`config.mk`:
```
export PLATFORM = ihp-sg13g2
export DESIGN_NAME = roi_pool_core_flat
export DESIGN_NICKNAME = d
export VERILOG_FILES = /design/src/rtl/roi_pool_core_if.sv /design/src/rtl/roi_pool_core.sv /design/src/flat_wrapper.sv
export SDC_FILE = /design/constraint.sdc
export NUM_CORES = 1
export LEC_CHECK = 0
export BUFFER_PORTS_ARGS = -buffer_cell sg13g2_buf_2
export CORE_MARGIN = 25
export CORE_UTILIZATION = 43
export CTS_BUF_LIST = sg13g2_buf_4
export DETAILED_ROUTE_END_ITERATION = 6
export GPL_TIMING_DRIVEN = 0
export PLACE_DENSITY_LB_ADDON = 0.05
export SYNTH_ARGS = -nofsm -noshare
export SYNTH_HDL_FRONTEND = slang
export SYNTH_SLANG_ARGS = --single-unit
export TNS_END_PERCENT = 30
```
`constraint.sdc`:
```
create_clock -name clk25 -period 3.5 [get_ports clk25]
set_input_delay 0.175 -clock clk25 [delete_from_list [all_inputs] [get_ports clk25]]
set_output_delay 0.175 -clock clk25 [all_outputs]
set_load 0.02 [all_outputs]
```
`src/rtl/roi_pool_core_if.sv`:
```
// Pixel-stream input and LeNet memory write port of the ROI pooling core.
// The master drives pixels and configuration; the slave is the core.
interface roi_pool_core_if #(
  parameter int ADDR_W = 10
);
  logic              pix_valid;
  logic              pix_sof;
  logic [7:0]        din;
  logic              lenet_signal;
  logic              pool_mode;
  logic [9:0]        roi_x;
  logic [9:0]        roi_y;
  logic [ADDR_W-1:0] addr_mem2;
  logic [7:0]        lenet_dout;
  logic              lenet_we;
  logic              data_ready;
  logic              busy;
  logic              frame_err;

  modport master (
    output pix_valid, pix_sof, din, lenet_signal, pool_mode, roi_x, roi_y,
    input  addr_mem2, lenet_dout, lenet_we, data_ready, busy, frame_err
  );

  modport slave (
    input  pix_valid, pix_sof, din, lenet_signal, pool_mode, roi_x, roi_y,
    output addr_mem2, lenet_dout, lenet_we, data_ready, busy, frame_err
  );
endinterface

```
`src/rtl/roi_pool_core.sv`:
```
// Crops a run-time ROI from a valid-qualified pixel stream and pools each
// BLK_W x BLK_H block (rounded average or max, clipped) into the LeNet memory.
module roi_pool_core #(
  parameter int IMG_W      = 640,
  parameter int IMG_H      = 480,
  parameter int BLK_W      = 8,
  parameter int BLK_H      = 8,
  parameter int OUT_W      = 28,
  parameter int OUT_H      = 28,
  parameter int ADDR_W     = 10,
  parameter int ADDR_BASE  = 66,
  parameter int ADDR_PITCH = 32,
  parameter int CLIP_LEVEL = 255
) (
  input  logic           clk25,
  input  logic           rst_n,
  roi_pool_core_if.slave pix_if
);
  localparam int BW_L  = $clog2(BLK_W);
  localparam int BH_L  = $clog2(BLK_H);
  localparam int ACC_W = 8 + BW_L + BH_L;
  localparam int CI_W  = (OUT_W > 1) ? $clog2(OUT_W) : 1;
  localparam int CW    = 12;
  localparam logic [CW-1:0]    ROI_W  = CW'(OUT_W * BLK_W);
  localparam logic [CW-1:0]    ROI_H  = CW'(OUT_H * BLK_H);
  localparam logic [CW-1:0]    IMG_WV = CW'(IMG_W);
  localparam logic [CW-1:0]    IMG_HV = CW'(IMG_H);
  localparam logic [ACC_W-1:0] HALF   = ACC_W'(BLK_W * BLK_H / 2);
  localparam logic [8:0]       CLIP_V = 9'(CLIP_LEVEL);

  typedef enum logic [1:0] {IDLE, ARMED, CAPTURE, DONE} state_t;

  state_t            state_q, state_d;
  logic [9:0]        hcnt_q, vcnt_q, roi_x_q, roi_y_q;
  logic              mode_q;
  logic [ACC_W-1:0]  acc_q [OUT_W];
  logic [ADDR_W-1:0] addr_q;
  logic [7:0]        dout_q;
  logic              we_q, ready_q, busy_q, err_q;

  logic              sof_s, latch_s, range_ok_s, start_s, abort_s, proc_s;
  logic              in_roi_s, hit_s, sub_first_s, sub_last_s, blk_last_s, frame_last_s;
  logic [9:0]        cur_h_s, cur_v_s, eff_x_s, eff_y_s;
  logic              eff_mode_s;
  logic [CW-1:0]     dx_s, dy_s, row_s;
  logic [CI_W-1:0]   col_s;
  logic [ACC_W-1:0]  sum_s, acc_nxt_s;
  logic [7:0]        avg_s, max_s, res_s, clip_s;
  logic [ADDR_W-1:0] addr_s;

  // Pixel coordinates, effective config, block arithmetic and FSM next state
  always_comb begin
    sof_s      = pix_if.pix_valid && pix_if.pix_sof;
    cur_h_s    = sof_s ? 10'd0 : hcnt_q;
    cur_v_s    = sof_s ? 10'd0 : vcnt_q;
    latch_s    = sof_s && ((state_q == ARMED && pix_if.lenet_signal) || state_q == CAPTURE);
    abort_s    = sof_s && (state_q == CAPTURE);
    // The sof pixel is already processed under the configuration latched with it
    eff_x_s    = latch_s ? pix_if.roi_x : roi_x_q;
    eff_y_s    = latch_s ? pix_if.roi_y : roi_y_q;
    eff_mode_s = latch_s ? pix_if.pool_mode : mode_q;
    range_ok_s = (({2'b00, eff_x_s} + ROI_W) <= IMG_WV) && (({2'b00, eff_y_s} + ROI_H) <= IMG_HV);
    start_s    = latch_s && range_ok_s && pix_if.lenet_signal;
    proc_s     = pix_if.pix_valid && ((state_q == CAPTURE && !sof_s) || start_s);

    dx_s        = {2'b00, cur_h_s} - {2'b00, eff_x_s};
    dy_s        = {2'b00, cur_v_s} - {2'b00, eff_y_s};
    in_roi_s    = (cur_h_s >= eff_x_s) && (dx_s < ROI_W) && (cur_v_s >= eff_y_s) && (dy_s < ROI_H);
    hit_s       = proc_s && in_roi_s;
    sub_first_s = (dx_s[BW_L-1:0] == '0) && (dy_s[BH_L-1:0] == '0);
    sub_last_s  = (&dx_s[BW_L-1:0]) && (&dy_s[BH_L-1:0]);
    col_s       = dx_s[BW_L +: CI_W];
    row_s       = dy_s >> BH_L;

    sum_s  = acc_q[col_s] + ACC_W'(pix_if.din);
    avg_s  = 8'((sum_s + HALF) >> (BW_L + BH_L));
    max_s  = (acc_q[col_s][7:0] > pix_if.din) ? acc_q[col_s][7:0] : pix_if.din;
    res_s  = eff_mode_s ? max_s : avg_s;
    clip_s = ({1'b0, res_s} >= CLIP_V) ? 8'hFF : res_s;
    if (sub_first_s) begin
      acc_nxt_s = ACC_W'(pix_if.din);
    end else if (eff_mode_s) begin
      acc_nxt_s = ACC_W'(max_s);
    end else begin
      acc_nxt_s = sum_s;
    end
    addr_s = ADDR_W'(ADDR_BASE) + ADDR_W'(col_s) + ADDR_W'(ADDR_PITCH) * ADDR_W'(row_s);

    blk_last_s   = hit_s && sub_last_s;
    frame_last_s = blk_last_s && (col_s == CI_W'(OUT_W - 1)) && (row_s == CW'(OUT_H - 1));

    state_d = state_q;
    case (state_q)
      IDLE: begin
        if (pix_if.lenet_signal) state_d = ARMED;
        else                     state_d = IDLE;
      end
      ARMED: begin
        if (!pix_if.lenet_signal) state_d = IDLE;
        else if (start_s)         state_d = CAPTURE;
        else                      state_d = ARMED;
      end
      CAPTURE: begin
        if (abort_s)           state_d = start_s ? CAPTURE : (pix_if.lenet_signal ? ARMED : IDLE);
        else if (frame_last_s) state_d = DONE;
        else                   state_d = CAPTURE;
      end
      DONE: begin
        if (pix_if.lenet_signal) state_d = ARMED;
        else                     state_d = IDLE;
      end
      default: state_d = IDLE;
    endcase
  end

  // FSM state, position counters and configuration latched at sof
  always_ff @(posedge clk25 or negedge rst_n) begin
    if (!rst_n) begin
      state_q <= IDLE;
      hcnt_q  <= 10'd0;
      vcnt_q  <= 10'd0;
      roi_x_q <= 10'd0;
      roi_y_q <= 10'd0;
      mode_q  <= 1'b0;
    end else begin
      state_q <= state_d;
      if (pix_if.pix_valid) begin
        if (pix_if.pix_sof) begin
          hcnt_q <= 10'd1;
          vcnt_q <= 10'd0;
        end else if (hcnt_q == 10'(IMG_W - 1)) begin
          hcnt_q <= 10'd0;
          if (vcnt_q != 10'(IMG_H - 1)) vcnt_q <= vcnt_q + 10'd1;
        end else begin
          hcnt_q <= hcnt_q + 10'd1;
        end
      end
      if (latch_s) begin
        roi_x_q <= pix_if.roi_x;
        roi_y_q <= pix_if.roi_y;
        mode_q  <= pix_if.pool_mode;
      end
    end
  end

  // Per-column block accumulators; an abort discards partial blocks
  always_ff @(posedge clk25 or negedge rst_n) begin
    if (!rst_n) begin
      for (int i = 0; i < OUT_W; i++) acc_q[i] <= '0;
    end else begin
      if (abort_s) begin
        for (int i = 0; i < OUT_W; i++) acc_q[i] <= '0;
      end
      if (hit_s) acc_q[col_s] <= acc_nxt_s;
    end
  end

  // Registered memory write port and status pulses
  always_ff @(posedge clk25 or negedge rst_n) begin
    if (!rst_n) begin
      addr_q  <= '0;
      dout_q  <= 8'd0;
      we_q    <= 1'b0;
      ready_q <= 1'b0;
      busy_q  <= 1'b0;
      err_q   <= 1'b0;
    end else begin
      we_q    <= blk_last_s;
      ready_q <= (state_q == DONE);
      busy_q  <= (state_d == CAPTURE);
      err_q   <= latch_s && (abort_s || !range_ok_s);
      if (blk_last_s) begin
        addr_q <= addr_s;
        dout_q <= clip_s;
      end
    end
  end

  assign pix_if.addr_mem2  = addr_q;
  assign pix_if.lenet_dout = dout_q;
  assign pix_if.lenet_we   = we_q;
  assign pix_if.data_ready = ready_q;
  assign pix_if.busy       = busy_q;
  assign pix_if.frame_err  = err_q;
endmodule
```
`src/flat_wrapper.sv`:
```
// flat-port wrapper written by rule: the top's interface ports become plain ports
module roi_pool_core_flat 
#(
  parameter int IMG_W      = 640,
  parameter int IMG_H      = 480,
  parameter int BLK_W      = 8,
  parameter int BLK_H      = 8,
  parameter int OUT_W      = 28,
  parameter int OUT_H      = 28,
  parameter int ADDR_W     = 10,
  parameter int ADDR_BASE  = 66,
  parameter int ADDR_PITCH = 32,
  parameter int CLIP_LEVEL = 255
)
  (clk25, rst_n, pix_if_pix_valid, pix_if_pix_sof, pix_if_din, pix_if_lenet_signal, pix_if_pool_mode, pix_if_roi_x, pix_if_roi_y, pix_if_addr_mem2, pix_if_lenet_dout, pix_if_lenet_we, pix_if_data_ready, pix_if_busy, pix_if_frame_err);
  roi_pool_core_if #(.ADDR_W(ADDR_W)) pix_if_i ();
  input  logic clk25;
  input  logic rst_n;
  input wire logic [$bits(pix_if_i.pix_valid)-1:0] pix_if_pix_valid;
  input wire logic [$bits(pix_if_i.pix_sof)-1:0] pix_if_pix_sof;
  input wire logic [$bits(pix_if_i.din)-1:0] pix_if_din;
  input wire logic [$bits(pix_if_i.lenet_signal)-1:0] pix_if_lenet_signal;
  input wire logic [$bits(pix_if_i.pool_mode)-1:0] pix_if_pool_mode;
  input wire logic [$bits(pix_if_i.roi_x)-1:0] pix_if_roi_x;
  input wire logic [$bits(pix_if_i.roi_y)-1:0] pix_if_roi_y;
  output wire logic [$bits(pix_if_i.addr_mem2)-1:0] pix_if_addr_mem2;
  output wire logic [$bits(pix_if_i.lenet_dout)-1:0] pix_if_lenet_dout;
  output wire logic [$bits(pix_if_i.lenet_we)-1:0] pix_if_lenet_we;
  output wire logic [$bits(pix_if_i.data_ready)-1:0] pix_if_data_ready;
  output wire logic [$bits(pix_if_i.busy)-1:0] pix_if_busy;
  output wire logic [$bits(pix_if_i.frame_err)-1:0] pix_if_frame_err;
  assign pix_if_i.pix_valid = pix_if_pix_valid;
  assign pix_if_i.pix_sof = pix_if_pix_sof;
  assign pix_if_i.din = pix_if_din;
  assign pix_if_i.lenet_signal = pix_if_lenet_signal;
  assign pix_if_i.pool_mode = pix_if_pool_mode;
  assign pix_if_i.roi_x = pix_if_roi_x;
  assign pix_if_i.roi_y = pix_if_roi_y;
  assign pix_if_addr_mem2 = pix_if_i.addr_mem2;
  assign pix_if_lenet_dout = pix_if_i.lenet_dout;
  assign pix_if_lenet_we = pix_if_i.lenet_we;
  assign pix_if_data_ready = pix_if_i.data_ready;
  assign pix_if_busy = pix_if_i.busy;
  assign pix_if_frame_err = pix_if_i.frame_err;
  roi_pool_core #(.IMG_W(IMG_W), .IMG_H(IMG_H), .BLK_W(BLK_W), .BLK_H(BLK_H), .OUT_W(OUT_W), .OUT_H(OUT_H), .ADDR_W(ADDR_W), .ADDR_BASE(ADDR_BASE), .ADDR_PITCH(ADDR_PITCH), .CLIP_LEVEL(CLIP_LEVEL)) u_core (.clk25(clk25), .rst_n(rst_n), .pix_if(pix_if_i));
endmodule
```
==> impl_metrics.xml, run 1 <==
<?xml version="1.0" encoding="UTF-8"?>
<metrics>
  <group name="clock_network">
    <metric name="cts_tree" unit="">built</metric>
    <metric name="worstSkewPairLatency" unit="ns">0.55</metric>
    <metric name="cts-root-to-sink-buffers" unit="">3</metric>
    <metric name="clock_tree.root_cell" unit="">sg13g2_buf_4</metric>
    <metric name="cts-buffers-inserted" unit="">105</metric>
    <metric name="clock_sink_count" unit="">457</metric>
    <metric name="path_clk_slew" unit="ns">0.04</metric>
    <metric name="htree_levels" unit="">4</metric>
  </group>
  <group name="logic_synthesis">
    <metric name="cell_count_after_synthesis" unit="">3188</metric>
    <metric name="postSynth.topFlopCell" unit="">sg13g2_dfrbpq_1</metric>
    <metric name="netlist_top_cells_area" unit="">sg13g2_dfrbpq_1, sg13g2_nand2_1, sg13g2_mux4_1</metric>
    <metric name="netlist_top_cells_count" unit="">sg13g2_nand2_1, sg13g2_dfrbpq_1, sg13g2_nor2_1</metric>
    <metric name="average_size_of_a_mapped_cell" unit="um2">16.28</metric>
    <metric name="synthesis.nets" unit="">3222</metric>
    <metric name="synth_top_area_share" unit="%">43.14</metric>
    <metric name="synth.cell_area" unit="mm2">0.05190</metric>
    <metric name="yosys.cell_types.count" unit="">38</metric>
    <metric name="synth_top_area_cell" unit="">sg13g2_dfrbpq_1</metric>
    <metric name="seq_area_frac_synth" unit="%">43.14</metric>
    <metric name="post-synth-top-count-cell" unit="">sg13g2_nand2_1</metric>
    <metric name="number_of_storage_elements_in_the_synthesis_netlist" unit="">457</metric>
    <metric name="yosys_warnings" unit="">1</metric>
  </group>
  <group name="cells_and_area">
    <metric name="fin_util" unit="%">55.05</metric>
    <metric name="register_area" unit="mm2">0.02239</metric>
    <metric name="layout-drive-gt1-share" unit="%">21.66</metric>
    <metric name="antenna-diode-count" unit="">0</metric>
    <metric name="finalNetCount" unit="">4016</metric>
    <metric name="syn2layout_area_growth" unit="%">26.45</metric>
    <metric name="finalNonFillerCells" unit="">4035</metric>
    <metric name="filler_cell_count" unit="">6524</metric>
    <metric name="multiInputGateArea" unit="mm2">0.02494</metric>
  </group>
  <group name="global_routing">
    <metric name="grtUsagemetal4" unit="%">1.546</metric>
    <metric name="overflow" unit="">0</metric>
    <metric name="gr-usage-metal3" unit="%">21.95</metric>
    <metric name="grt_pass1_vias" unit="">26739</metric>
    <metric name="grtUsagemetal2" unit="%">32.76</metric>
    <metric name="globalRouteTotalUtil" unit="%">13.83</metric>
    <metric name="wire_length_of_the_first_global_routing_pass" unit="mm">239.3</metric>
    <metric name="antenna_found_initial" unit="">2</metric>
    <metric name="largest_net_degree_at_the_start_of_global_routing" unit="">17</metric>
    <metric name="grt-busiest-layer" unit="">Metal2</metric>
  </group>
  <group name="worst_setup_path">
    <metric name="timing.critical_path.arrival" unit="ns">4.94</metric>
    <metric name="worstSetupEndpointType" unit="">flop</metric>
    <metric name="cp.required" unit="ns">3.92</metric>
    <metric name="crit_path_max_incr_delay" unit="ns">0.23</metric>
    <metric name="worstSetupStartpointType" unit="">flop</metric>
    <metric name="cp_max_fo" unit="">8</metric>
    <metric name="cp_common_cell" unit="">sg13g2_buf_1</metric>
    <metric name="worst_path_max_delay_cell" unit="">sg13g2_a221oi_1</metric>
    <metric name="setup.worst_path.class" unit="">reg2reg</metric>
  </group>
  <group name="floorplanning">
    <metric name="fp.coreArea" unit="mm2">0.1192</metric>
    <metric name="floorplan.die_area" unit="mm2">0.1579</metric>
    <metric name="well_tap_count" unit="">0</metric>
    <metric name="chipHeight" unit="um">397.4</metric>
    <metric name="std_cell_rows" unit="">91</metric>
    <metric name="initial_core_util" unit="%">43.54</metric>
    <metric name="ios" unit="">56</metric>
    <metric name="die_extent_in_x" unit="um">397.4</metric>
  </group>
  <group name="run">
    <metric name="max_cap_violations" unit="">0</metric>
  </group>
  <group name="drt">
    <metric name="routed_wire_length_per_instance" unit="um">43.38</metric>
    <metric name="postRouteAntennaNets" unit="">0</metric>
    <metric name="vias" unit="">28666</metric>
    <metric name="detail_route.drc_violations" unit="">0</metric>
    <metric name="drt_first_pass_iters" unit="">5</metric>
    <metric name="initialDrtViolationCount" unit="">2847</metric>
    <metric name="finalWirelength" unit="mm">175.1</metric>
    <metric name="post_drt_via_cell_ratio" unit="">7.104</metric>
  </group>
  <group name="sta">
    <metric name="worst_slack" unit="ns">-1.019</metric>
    <metric name="final-setup-viol-count" unit="">413</metric>
    <metric name="finalWorstPathRequiredPeriod" unit="ns">4.519</metric>
    <metric name="relSlewSlack" unit="%">83.55</metric>
    <metric name="min_period_over_period" unit="%">129.1</metric>
    <metric name="maxClockFrequency" unit="MHz">221.3</metric>
    <metric name="slew_violations" unit="">0</metric>
    <metric name="timing.clock.skew" unit="ns">0.03535</metric>
    <metric name="grt_setup_unrepaired" unit="">yes</metric>
    <metric name="finalHoldViolCount" unit="">0</metric>
    <metric name="worstMarginPinSlew" unit="ns">0.4125</metric>
    <metric name="fanout_violations" unit="">1</metric>
  </group>
  <group name="placed_design">
    <metric name="global_placement_routability_congestion" unit="">0.5178</metric>
    <metric name="place.detailed.hpwl" unit="mm">131.6</metric>
    <metric name="portBuffers" unit="">47</metric>
    <metric name="placed_cells" unit="">3565</metric>
  </group>
  <group name="run_status">
    <metric name="violations" unit="">fanout limit, setup timing</metric>
    <metric name="status" unit="">complete, but fails checks</metric>
  </group>
  <group name="power_and_ir_drop">
    <metric name="power_density" unit="mW/mm2">281.0</metric>
    <metric name="ir_drop" unit="V">0.009573</metric>
    <metric name="p_leak" unit="nW">3844</metric>
  </group>
  <group name="worst_hold_path">
    <metric name="worst_hold_path_type" unit="">in2reg</metric>
  </group>
</metrics>
==> cell families (layout without fill, tap and decap cells) <==
| kind of cell | count (synthesis) | after routing | share of synthesized area [%] |
|---|---|---|---|
| DFF | 457 | 457 | 43.14 |
| muxes | 215 | 215 | 11.02 |
| xor gates and xnor gates | 50 | 50 | 1.398 |
| buffers and inverters | 507 | 1354 | 10.27 |
| AOI/OAI and AO/OA | 686 | 686 | 14.09 |
| and+or+nand+nor | 1273 | 1273 | 20.09 |
==> stage by stage <==
step	power, mW	worst slack (ns)	hold slack, ns	area (um2)	TNS, ns
floorplan	11.33	-0.03064	0.2711	51950	-0.6975
global placement	13.21	-2.904	0.2813	52380	-1628.21
detailed placement	13.75	-5.486	0.2828	54770	-1957.04
finish	18.44	-1.019	0.08240	65630	-348.96
CTS	17.80	-0.9559	0.04034	62730	-326.99
global route	18.91	-1.255	0.02298	65630	-454.77
==> cell type report <==
cell class | count | area share (%)
plain buffers | 364 | 8.523
clock buffers | 113 | 2.499
clock inverters | 47 | 0.4285
inverters | 117 | 1.051
multi-input cells | 2224 | 38.01
flip-flops and latches | 457 | 34.12
repair buffers | 713 | 15.37
==> registers in the layout (all words and copies together), names as in the netlist <==
signal and count:
u_core.pix_if.addr_mem2 10, u_core.vcnt_q 10, u_core.mode_q 1, u_core.acc_q 392, u_core.roi_x_q 10, u_core.pix_if.data_ready 1
u_core.pix_if.frame_err 1, u_core.pix_if.lenet_dout 8, u_core.pix_if.lenet_we 1, u_core.state_q 2, u_core.pix_if.busy 1, u_core.roi_y_q 10
u_core.hcnt_q 10
==> worst max-delay path, delay by kind of cell (launching register included) <==
family	cells	cell delay, ns
buffers and inverters	16	1.67
DFF	1	0.20
and+or+nand+nor	10	1.25
muxes	1	0.21
AOI/OAI and AO/OA	8	1.04
==> per-layer routing <==
metal	wire [um]	vias to the layer above
Metal3	76460	1549
Metal4	15630	103
Metal2	81530	13991
Metal1	-	13023
Metal5	1443	-
==> power by group <==
| group | internal (mW) | switching (mW) |
|---|---|---|
| sequential | 7.17 | 0.0288 |
| clock | 1.23 | 1.45 |
| combinational | 4.67 | 3.89 |
| total | 13.1 | 5.37 |
==> placed cells by master, fill, tap and decap left out, drive strengths merged, types with 91 or more instances in the layout <==
| master | count |
|---|---|
| buf | 1166 |
| nor2 | 296 |
| a21oi | 103 |
| mux2 | 124 |
| nand2 | 547 |
| mux4 | 91 |
| dfrbpq | 457 |
| inv | 164 |
| and2 | 100 |
| a21o | 213 |
| o21ai | 275 |
==> worst paths after layout <==
check                                            start                           to  slack [ns]  cells after the start
max in group asynchronous                        rst_n     u_core.pix_if.data_ready        2.24                      6
min in group asynchronous                        rst_n            u_core.acc_q[317]        0.33                      3
max reg2reg                          u_core.state_q[1]            u_core.acc_q[382]       -1.02                     35
max                                  u_core.state_q[1]            u_core.acc_q[382]       -1.02                     35
min reg2reg                u_core.pix_if.lenet_dout[3]  u_core.pix_if.lenet_dout[3]        0.29                      2
min                                    pix_if_roi_x[6]            u_core.roi_x_q[6]        0.08                      5
==> timing repair <==
item,CTS,global route
setup endpoints to repair,413,413
gates resized for setup,559,254
setup buffers,223,128
pin swaps,86,110
hold buffers,24,0
hold endpoints to repair,31,0
Note: power is estimated with default switching activity, not from simulation.
==> inputs of run 2 (changes only) <==
CELL_PAD_IN_SITES_DETAIL_PLACEMENT = 0   (was not set)
CELL_PAD_IN_SITES_GLOBAL_PLACEMENT = 2   (was not set)
CORE_UTILIZATION = 40   (was 43)
SETUP_SLACK_MARGIN = 0.5   (was not set)
==> impl_metrics.xml, run 2 (synthesis results as in run 1) <==
<?xml version="1.0" encoding="UTF-8"?>
<metrics>
  <group name="floorplanning">
    <metric name="floorplan.die_area" unit="mm2">0.1683</metric>
    <metric name="initial_core_util" unit="%">40.63</metric>
    <metric name="std_cell_rows" unit="">94</metric>
    <metric name="ios" unit="">56</metric>
    <metric name="die_extent_in_x" unit="um">410.2</metric>
    <metric name="fp.coreArea" unit="mm2">0.1277</metric>
    <metric name="well_tap_count" unit="">0</metric>
    <metric name="chipHeight" unit="um">410.2</metric>
  </group>
  <group name="worst_setup_path">
    <metric name="cp.required" unit="ns">3.91</metric>
    <metric name="cp_max_fo" unit="">8</metric>
    <metric name="worstSetupStartpointType" unit="">flop</metric>
    <metric name="crit_path_max_incr_delay" unit="ns">0.27</metric>
    <metric name="cp_common_cell" unit="">sg13g2_buf_8</metric>
    <metric name="worst_path_max_delay_cell" unit="">sg13g2_a221oi_1</metric>
    <metric name="timing.critical_path.arrival" unit="ns">5.37</metric>
    <metric name="setup.worst_path.class" unit="">reg2reg</metric>
    <metric name="worstSetupEndpointType" unit="">flop</metric>
  </group>
  <group name="power_and_ir_drop">
    <metric name="p_leak" unit="nW">4481</metric>
    <metric name="net-switching-power" unit="mW">5.290</metric>
    <metric name="share_comb_of_total_power" unit="%">43.5</metric>
    <metric name="pwr-share-seq" unit="%">40.9</metric>
    <metric name="pwr-share-clk" unit="%">15.6</metric>
    <metric name="ir_drop" unit="V">0.009764</metric>
    <metric name="internal_power" unit="mW">12.30</metric>
    <metric name="swShare" unit="%">30.06</metric>
    <metric name="power_density" unit="mW/mm2">282.4</metric>
  </group>
  <group name="sta">
    <metric name="worstMarginPinSlew" unit="ns">0.4195</metric>
    <metric name="maxClockFrequency" unit="MHz">201.9</metric>
    <metric name="finalHoldViolCount" unit="">0</metric>
    <metric name="grt_setup_unrepaired" unit="">yes</metric>
    <metric name="worst_slack" unit="ns">-1.452</metric>
    <metric name="finalWorstPathRequiredPeriod" unit="ns">4.952</metric>
    <metric name="final-setup-viol-count" unit="">413</metric>
    <metric name="setup_total_negative_slack" unit="ns">-501.82</metric>
    <metric name="timing.clock.skew" unit="ns">0.02459</metric>
    <metric name="slew_violations" unit="">0</metric>
    <metric name="min_period_over_period" unit="%">141.5</metric>
    <metric name="fanout_violations" unit="">1</metric>
    <metric name="relSlewSlack" unit="%">83.27</metric>
  </group>
  <group name="drt">
    <metric name="routed_wire_length_per_instance" unit="um">45.56</metric>
    <metric name="postRouteAntennaNets" unit="">0</metric>
    <metric name="drt_first_pass_iters" unit="">5</metric>
    <metric name="finalWirelength" unit="mm">178.3</metric>
    <metric name="vias" unit="">27490</metric>
    <metric name="detail_route.drc_violations" unit="">0</metric>
    <metric name="initialDrtViolationCount" unit="">2369</metric>
    <metric name="post_drt_via_cell_ratio" unit="">7.024</metric>
  </group>
  <group name="cells_and_area">
    <metric name="layout-drive-gt1-share" unit="%">18.04</metric>
    <metric name="largest-register" unit="">u_core.acc_q</metric>
    <metric name="antenna-diode-count" unit="">0</metric>
    <metric name="largest_register_ffs" unit="">392</metric>
    <metric name="syn2layout_area_growth" unit="%">20.06</metric>
    <metric name="mostFrequentLayoutCell" unit="">sg13g2_nand2_1</metric>
    <metric name="mostFrequentLayoutCells" unit="">sg13g2_nand2_1, sg13g2_buf_1, sg13g2_dfrbpq_1, sg13g2_nor2_1, sg13g2_o21ai_1</metric>
    <metric name="finalNetCount" unit="">3890</metric>
    <metric name="fin_util" unit="%">48.78</metric>
  </group>
  <group name="run_status">
    <metric name="status" unit="">complete, but fails checks</metric>
    <metric name="violations" unit="">fanout limit, setup timing</metric>
  </group>
  <group name="run">
    <metric name="max_cap_violations" unit="">0</metric>
  </group>
  <group name="clock_network">
    <metric name="htree_levels" unit="">4</metric>
    <metric name="cts-root-to-sink-buffers" unit="">3</metric>
    <metric name="clock_tree.root_cell" unit="">sg13g2_buf_4</metric>
    <metric name="cts_tree" unit="">built</metric>
    <metric name="cts-buffers-inserted" unit="">108</metric>
    <metric name="clock_sink_count" unit="">457</metric>
    <metric name="path_clk_slew" unit="ns">0.05</metric>
    <metric name="worstSkewPairLatency" unit="ns">0.55</metric>
  </group>
  <group name="placed_design">
    <metric name="global_placement_routability_congestion" unit="">0.5197</metric>
    <metric name="portBuffers" unit="">47</metric>
    <metric name="place.detailed.hpwl" unit="mm">138.6</metric>
  </group>
  <group name="global_routing">
    <metric name="largest_net_degree_at_the_start_of_global_routing" unit="">17</metric>
    <metric name="wire_length_of_the_first_global_routing_pass" unit="mm">244.1</metric>
    <metric name="overflow" unit="">0</metric>
    <metric name="antenna_found_initial" unit="">2</metric>
    <metric name="globalRouteTotalUtil" unit="%">13.56</metric>
    <metric name="grt_pass1_vias" unit="">26446</metric>
  </group>
  <group name="worst_hold_path">
    <metric name="worst_hold_path_type" unit="">in2reg</metric>
  </group>
</metrics>
[run 2: critical path: cells and delay by family, from the launching register on]
family          cells  cell delay (ns)
buf+inv            27             2.46
compound gates      8             0.98
simple gates        8             0.81
mux                 2             0.28
flops               1             0.21
xor+xnor            1             0.11
[run 2: final cells by class]
cell class	count	area (um2)
sequential	457	22390
timing repair buffer	558	7036
clock inverter	55	332.0
buffer	390	5619
inverter	117	642.3
fill	7499	65440
multi-input combinational	2224	24650
clock buffer	113	1640
[run 2: layer usage]
metal | GRT usage (%) | part of all wire [%] | routed length (um) | vias up
Metal2 | 32.29 | 48 | 85940 | 13376
Metal1 | - | - | - | 12785
Metal4 | 1.408 | 7.2 | 12790 | 68
Metal3 | 21.45 | 44 | 78310 | 1261
Metal5 | 0.2191 | 0.73 | 1297 | -
[run 2: path summary, 6_finish.rpt]
check,slack (ns),cells after the start,to,startpoint
worst max-delay path,-1.45,46,u_core.acc_q[243],u_core.state_q[1]
worst min-delay path,0.10,5,u_core.roi_x_q[6],pix_if_roi_x[6]
worst max register to register,-1.45,46,u_core.acc_q[243],u_core.state_q[1]
worst min register to register,0.29,2,u_core.pix_if.lenet_dout[3],u_core.pix_if.lenet_dout[3]
max in group asynchronous,1.97,7,u_core.acc_q[335],rst_n
min in group asynchronous,0.43,3,u_core.acc_q[92],rst_n
[run 2: metrics by stage]
stage               area [um2]  total power [mW]  worst slack [ns]  hold WS, ns  cells
finish                   62310             17.60            -1.452       0.1001   3914
global route             62310             18.08            -1.790      0.01418   3914
floorplan                52190             11.42          -0.03046       0.2711   3188
global placement         52620             13.39            -2.934       0.2803   3235
CTS                      61540             17.37            -1.343      0.03295   3891
detailed placement       55030             13.99            -5.777       0.2836   3568
[run 2: what timing repair did]
item / CTS / global route
pin swaps: 56 / 33
endpoints found under the setup margin: 415 / 413
setup buffers: 131 / 23
gates resized for setup: 395 / 97
endpoints found under the hold margin: 31 / 0
hold buffers: 24 / 0
[run 2: power groups by stage]
stage,logic (mW),registers (mW),clock network (mW)
after floorplan,4.13,7.29,0
after global placement,5.98,7.41,0
after detailed placement,6.70,7.29,0
after CTS,7.46,7.20,2.72
after global routing,7.92,7.19,2.96
final,7.65,7.20,2.75
==> inputs of run 3 (changes only) <==
CAP_MARGIN = 20   (was not set)
CELL_PAD_IN_SITES_DETAIL_PLACEMENT = 1   (was 0)
CELL_PAD_IN_SITES_GLOBAL_PLACEMENT = 1   (was 2)
CORE_UTILIZATION = 43   (was 40)
CTS_CLUSTER_DIAMETER = 60   (was not set)
==> impl_metrics.xml, run 3 (synthesis results as in run 1) <==
<?xml version="1.0" encoding="UTF-8"?>
<metrics>
  <group name="clock_network">
    <metric name="cts-buffers-inserted" unit="">89</metric>
    <metric name="path_clk_slew" unit="ns">0.06</metric>
    <metric name="clock_tree.root_cell" unit="">sg13g2_buf_4</metric>
    <metric name="htree_levels" unit="">4</metric>
    <metric name="worstSkewPairLatency" unit="ns">0.55</metric>
    <metric name="cts-root-to-sink-buffers" unit="">3</metric>
    <metric name="clock_sink_count" unit="">457</metric>
    <metric name="cts_tree" unit="">built</metric>
  </group>
  <group name="drt">
    <metric name="top_layer" unit="">Metal5</metric>
    <metric name="routed_wire_length_per_instance" unit="um">45.97</metric>
    <metric name="finalWirelength" unit="mm">178.0</metric>
    <metric name="drt_first_pass_iters" unit="">5</metric>
    <metric name="detail_route.drc_violations" unit="">0</metric>
    <metric name="routed-wl-metal4" unit="mm">13.93</metric>
    <metric name="postRouteAntennaNets" unit="">0</metric>
    <metric name="initialDrtViolationCount" unit="">2454</metric>
    <metric name="post_drt_via_cell_ratio" unit="">7.084</metric>
    <metric name="route.layer.metal2.wl" unit="mm">86.05</metric>
    <metric name="vias" unit="">27435</metric>
    <metric name="metal3WireLength" unit="mm">77.39</metric>
  </group>
  <group name="sta">
    <metric name="min_period_over_period" unit="%">156.0</metric>
    <metric name="worstMarginPinSlew" unit="ns">0.4865</metric>
    <metric name="final-setup-viol-count" unit="">413</metric>
    <metric name="maxClockFrequency" unit="MHz">183.2</metric>
    <metric name="worst_slack" unit="ns">-1.959</metric>
    <metric name="slew_violations" unit="">0</metric>
    <metric name="finalWorstPathRequiredPeriod" unit="ns">5.459</metric>
    <metric name="timing.clock.skew" unit="ns">0.03875</metric>
    <metric name="relSlewSlack" unit="%">80.60</metric>
    <metric name="fanout_violations" unit="">1</metric>
    <metric name="finalHoldViolCount" unit="">0</metric>
    <metric name="grt_setup_unrepaired" unit="">yes</metric>
    <metric name="setup_total_negative_slack" unit="ns">-731.84</metric>
  </group>
  <group name="cells_and_area">
    <metric name="mostFrequentLayoutCell" unit="">sg13g2_nand2_1</metric>
    <metric name="mostFrequentLayoutCells" unit="">sg13g2_nand2_1, sg13g2_buf_1, sg13g2_dfrbpq_1, sg13g2_nor2_1, sg13g2_o21ai_1</metric>
    <metric name="largest-register" unit="">u_core.acc_q</metric>
    <metric name="postLayoutCellArea" unit="mm2">0.06231</metric>
    <metric name="finalNetCount" unit="">3865</metric>
    <metric name="filler_cell_count" unit="">7832</metric>
    <metric name="syn2layout_area_growth" unit="%">20.06</metric>
    <metric name="layout-drive-gt1-share" unit="%">18.15</metric>
    <metric name="largest_register_ffs" unit="">392</metric>
    <metric name="antenna-diode-count" unit="">0</metric>
  </group>
  <group name="global_routing">
    <metric name="largest_net_degree_at_the_start_of_global_routing" unit="">17</metric>
    <metric name="antenna_found_initial" unit="">2</metric>
    <metric name="wire_length_of_the_first_global_routing_pass" unit="mm">247.0</metric>
    <metric name="overflow" unit="">0</metric>
    <metric name="grt_pass1_vias" unit="">27438</metric>
    <metric name="globalRouteTotalUtil" unit="%">14.18</metric>
  </group>
  <group name="worst_setup_path">
    <metric name="timing.critical_path.arrival" unit="ns">5.86</metric>
    <metric name="cp_max_fo" unit="">8</metric>
    <metric name="cp_common_cell" unit="">sg13g2_buf_1</metric>
    <metric name="worstSetupStartpointType" unit="">flop</metric>
    <metric name="cp.required" unit="ns">3.90</metric>
    <metric name="setup.worst_path.class" unit="">reg2reg</metric>
    <metric name="worst_path_max_delay_cell" unit="">sg13g2_a221oi_1</metric>
    <metric name="crit_path_max_incr_delay" unit="ns">0.43</metric>
    <metric name="worstSetupEndpointType" unit="">flop</metric>
  </group>
  <group name="placed_design">
    <metric name="global_placement_routability_congestion" unit="">0.5093</metric>
    <metric name="place_area" unit="mm2">0.05500</metric>
    <metric name="place.detailed.hpwl" unit="mm">137.5</metric>
    <metric name="portBuffers" unit="">47</metric>
    <metric name="dp_slack" unit="ns">-5.250</metric>
  </group>
  <group name="worst_hold_path">
    <metric name="worst_hold_path_type" unit="">in2reg</metric>
  </group>
  <group name="floorplanning">
    <metric name="well_tap_count" unit="">0</metric>
    <metric name="ios" unit="">56</metric>
    <metric name="chipHeight" unit="um">397.4</metric>
    <metric name="fp.coreArea" unit="mm2">0.1192</metric>
    <metric name="die_extent_in_x" unit="um">397.4</metric>
    <metric name="floorplan.die_area" unit="mm2">0.1579</metric>
    <metric name="std_cell_rows" unit="">91</metric>
    <metric name="initial_core_util" unit="%">43.54</metric>
  </group>
  <group name="run">
    <metric name="max_cap_violations" unit="">0</metric>
  </group>
  <group name="power_and_ir_drop">
    <metric name="p_leak" unit="nW">3641</metric>
    <metric name="power" unit="mW">17.25</metric>
    <metric name="power_density" unit="mW/mm2">276.9</metric>
    <metric name="ir_drop" unit="V">0.006642</metric>
  </group>
  <group name="run_status">
    <metric name="status" unit="">complete, but fails checks</metric>
    <metric name="violations" unit="">fanout limit, setup timing</metric>
  </group>
</metrics>
## run 3: cell types whose count changed in the layout (fill, tap and decap cells not counted), sizes merged
cell | before | now
inv | 172 | 153
buf | 1037 | 1015
## run 3: final cells by class
class                           instances  area, um2  share of cell area [%]
Sequential cell                       457      22390                   35.93
Multi-Input combinational cell       2224      24580                   39.44
Clock buffer                           97       1408                   2.260
Timing Repair Buffer                  552       7388                   11.86
Buffer                                390       5579                   8.954
Clock inverter                         36      326.6                  0.5241
Inverter                              117      640.5                   1.028
## run 3: routing by layer
layer,global-route usage (%),vias to the layer above
Metal1,-,12730
Metal2,33.64,13585
Metal3,22.23,1078
Metal4,1.945,42
Metal5,0.1366,-
## run 3: final timing paths
path | slack, ns | start | to | cells after the start
worst min register to register | 0.30 | u_core.pix_if.lenet_dout[3] | u_core.pix_if.lenet_dout[3] | 2
min in group asynchronous | 0.45 | rst_n | u_core.acc_q[302] | 4
worst max register to register | -1.96 | u_core.state_q[0] | u_core.acc_q[332] | 53
worst min-delay path | 0.14 | pix_if_roi_x[6] | u_core.roi_x_q[6] | 5
worst max-delay path | -1.96 | u_core.state_q[0] | u_core.acc_q[332] | 53
max in group asynchronous | 2.06 | rst_n | u_core.roi_y_q[8] | 7
## run 3: worst max-delay path, delay by kind of cell (launching register included)
family / cells / cell delay, ns
buffers and inverters: 34 / 2.78
AO/OA/AOI/OAI: 8 / 1.09
AND/OR/NAND/NOR: 8 / 0.86
flip-flops: 1 / 0.20
multiplexers: 1 / 0.20
XOR/XNOR: 2 / 0.16
## run 3: stage by stage
step	cells	hold WS, ns	utilization [%]
after floorplan	3188	0.2711	-
after global placement	3235	0.2809	44.14
after detailed placement	3564	0.2823	46.14
after CTS	3832	0.003688	51.26
after global routing	3873	0.05392	52.27
final	3873	0.1405	52.27
## run 3: power by group
part	internal [mW]	total, mW	switching [mW]
clock network	1.10	2.58	1.48
registers	7.15	7.18	0.0309
logic	3.75	7.49	3.74
total	12.0	17.3	5.25
## run 3: timing repair
| item | CTS | global route |
|---|---|---|
| hold endpoints to repair | 29 | 3 |
| setup endpoints to repair | 415 | 413 |
| setup buffers | 114 | 38 |
| hold buffers | 21 | 3 |
| pin swaps | 52 | 48 |
| gates resized for setup | 379 | 124 |
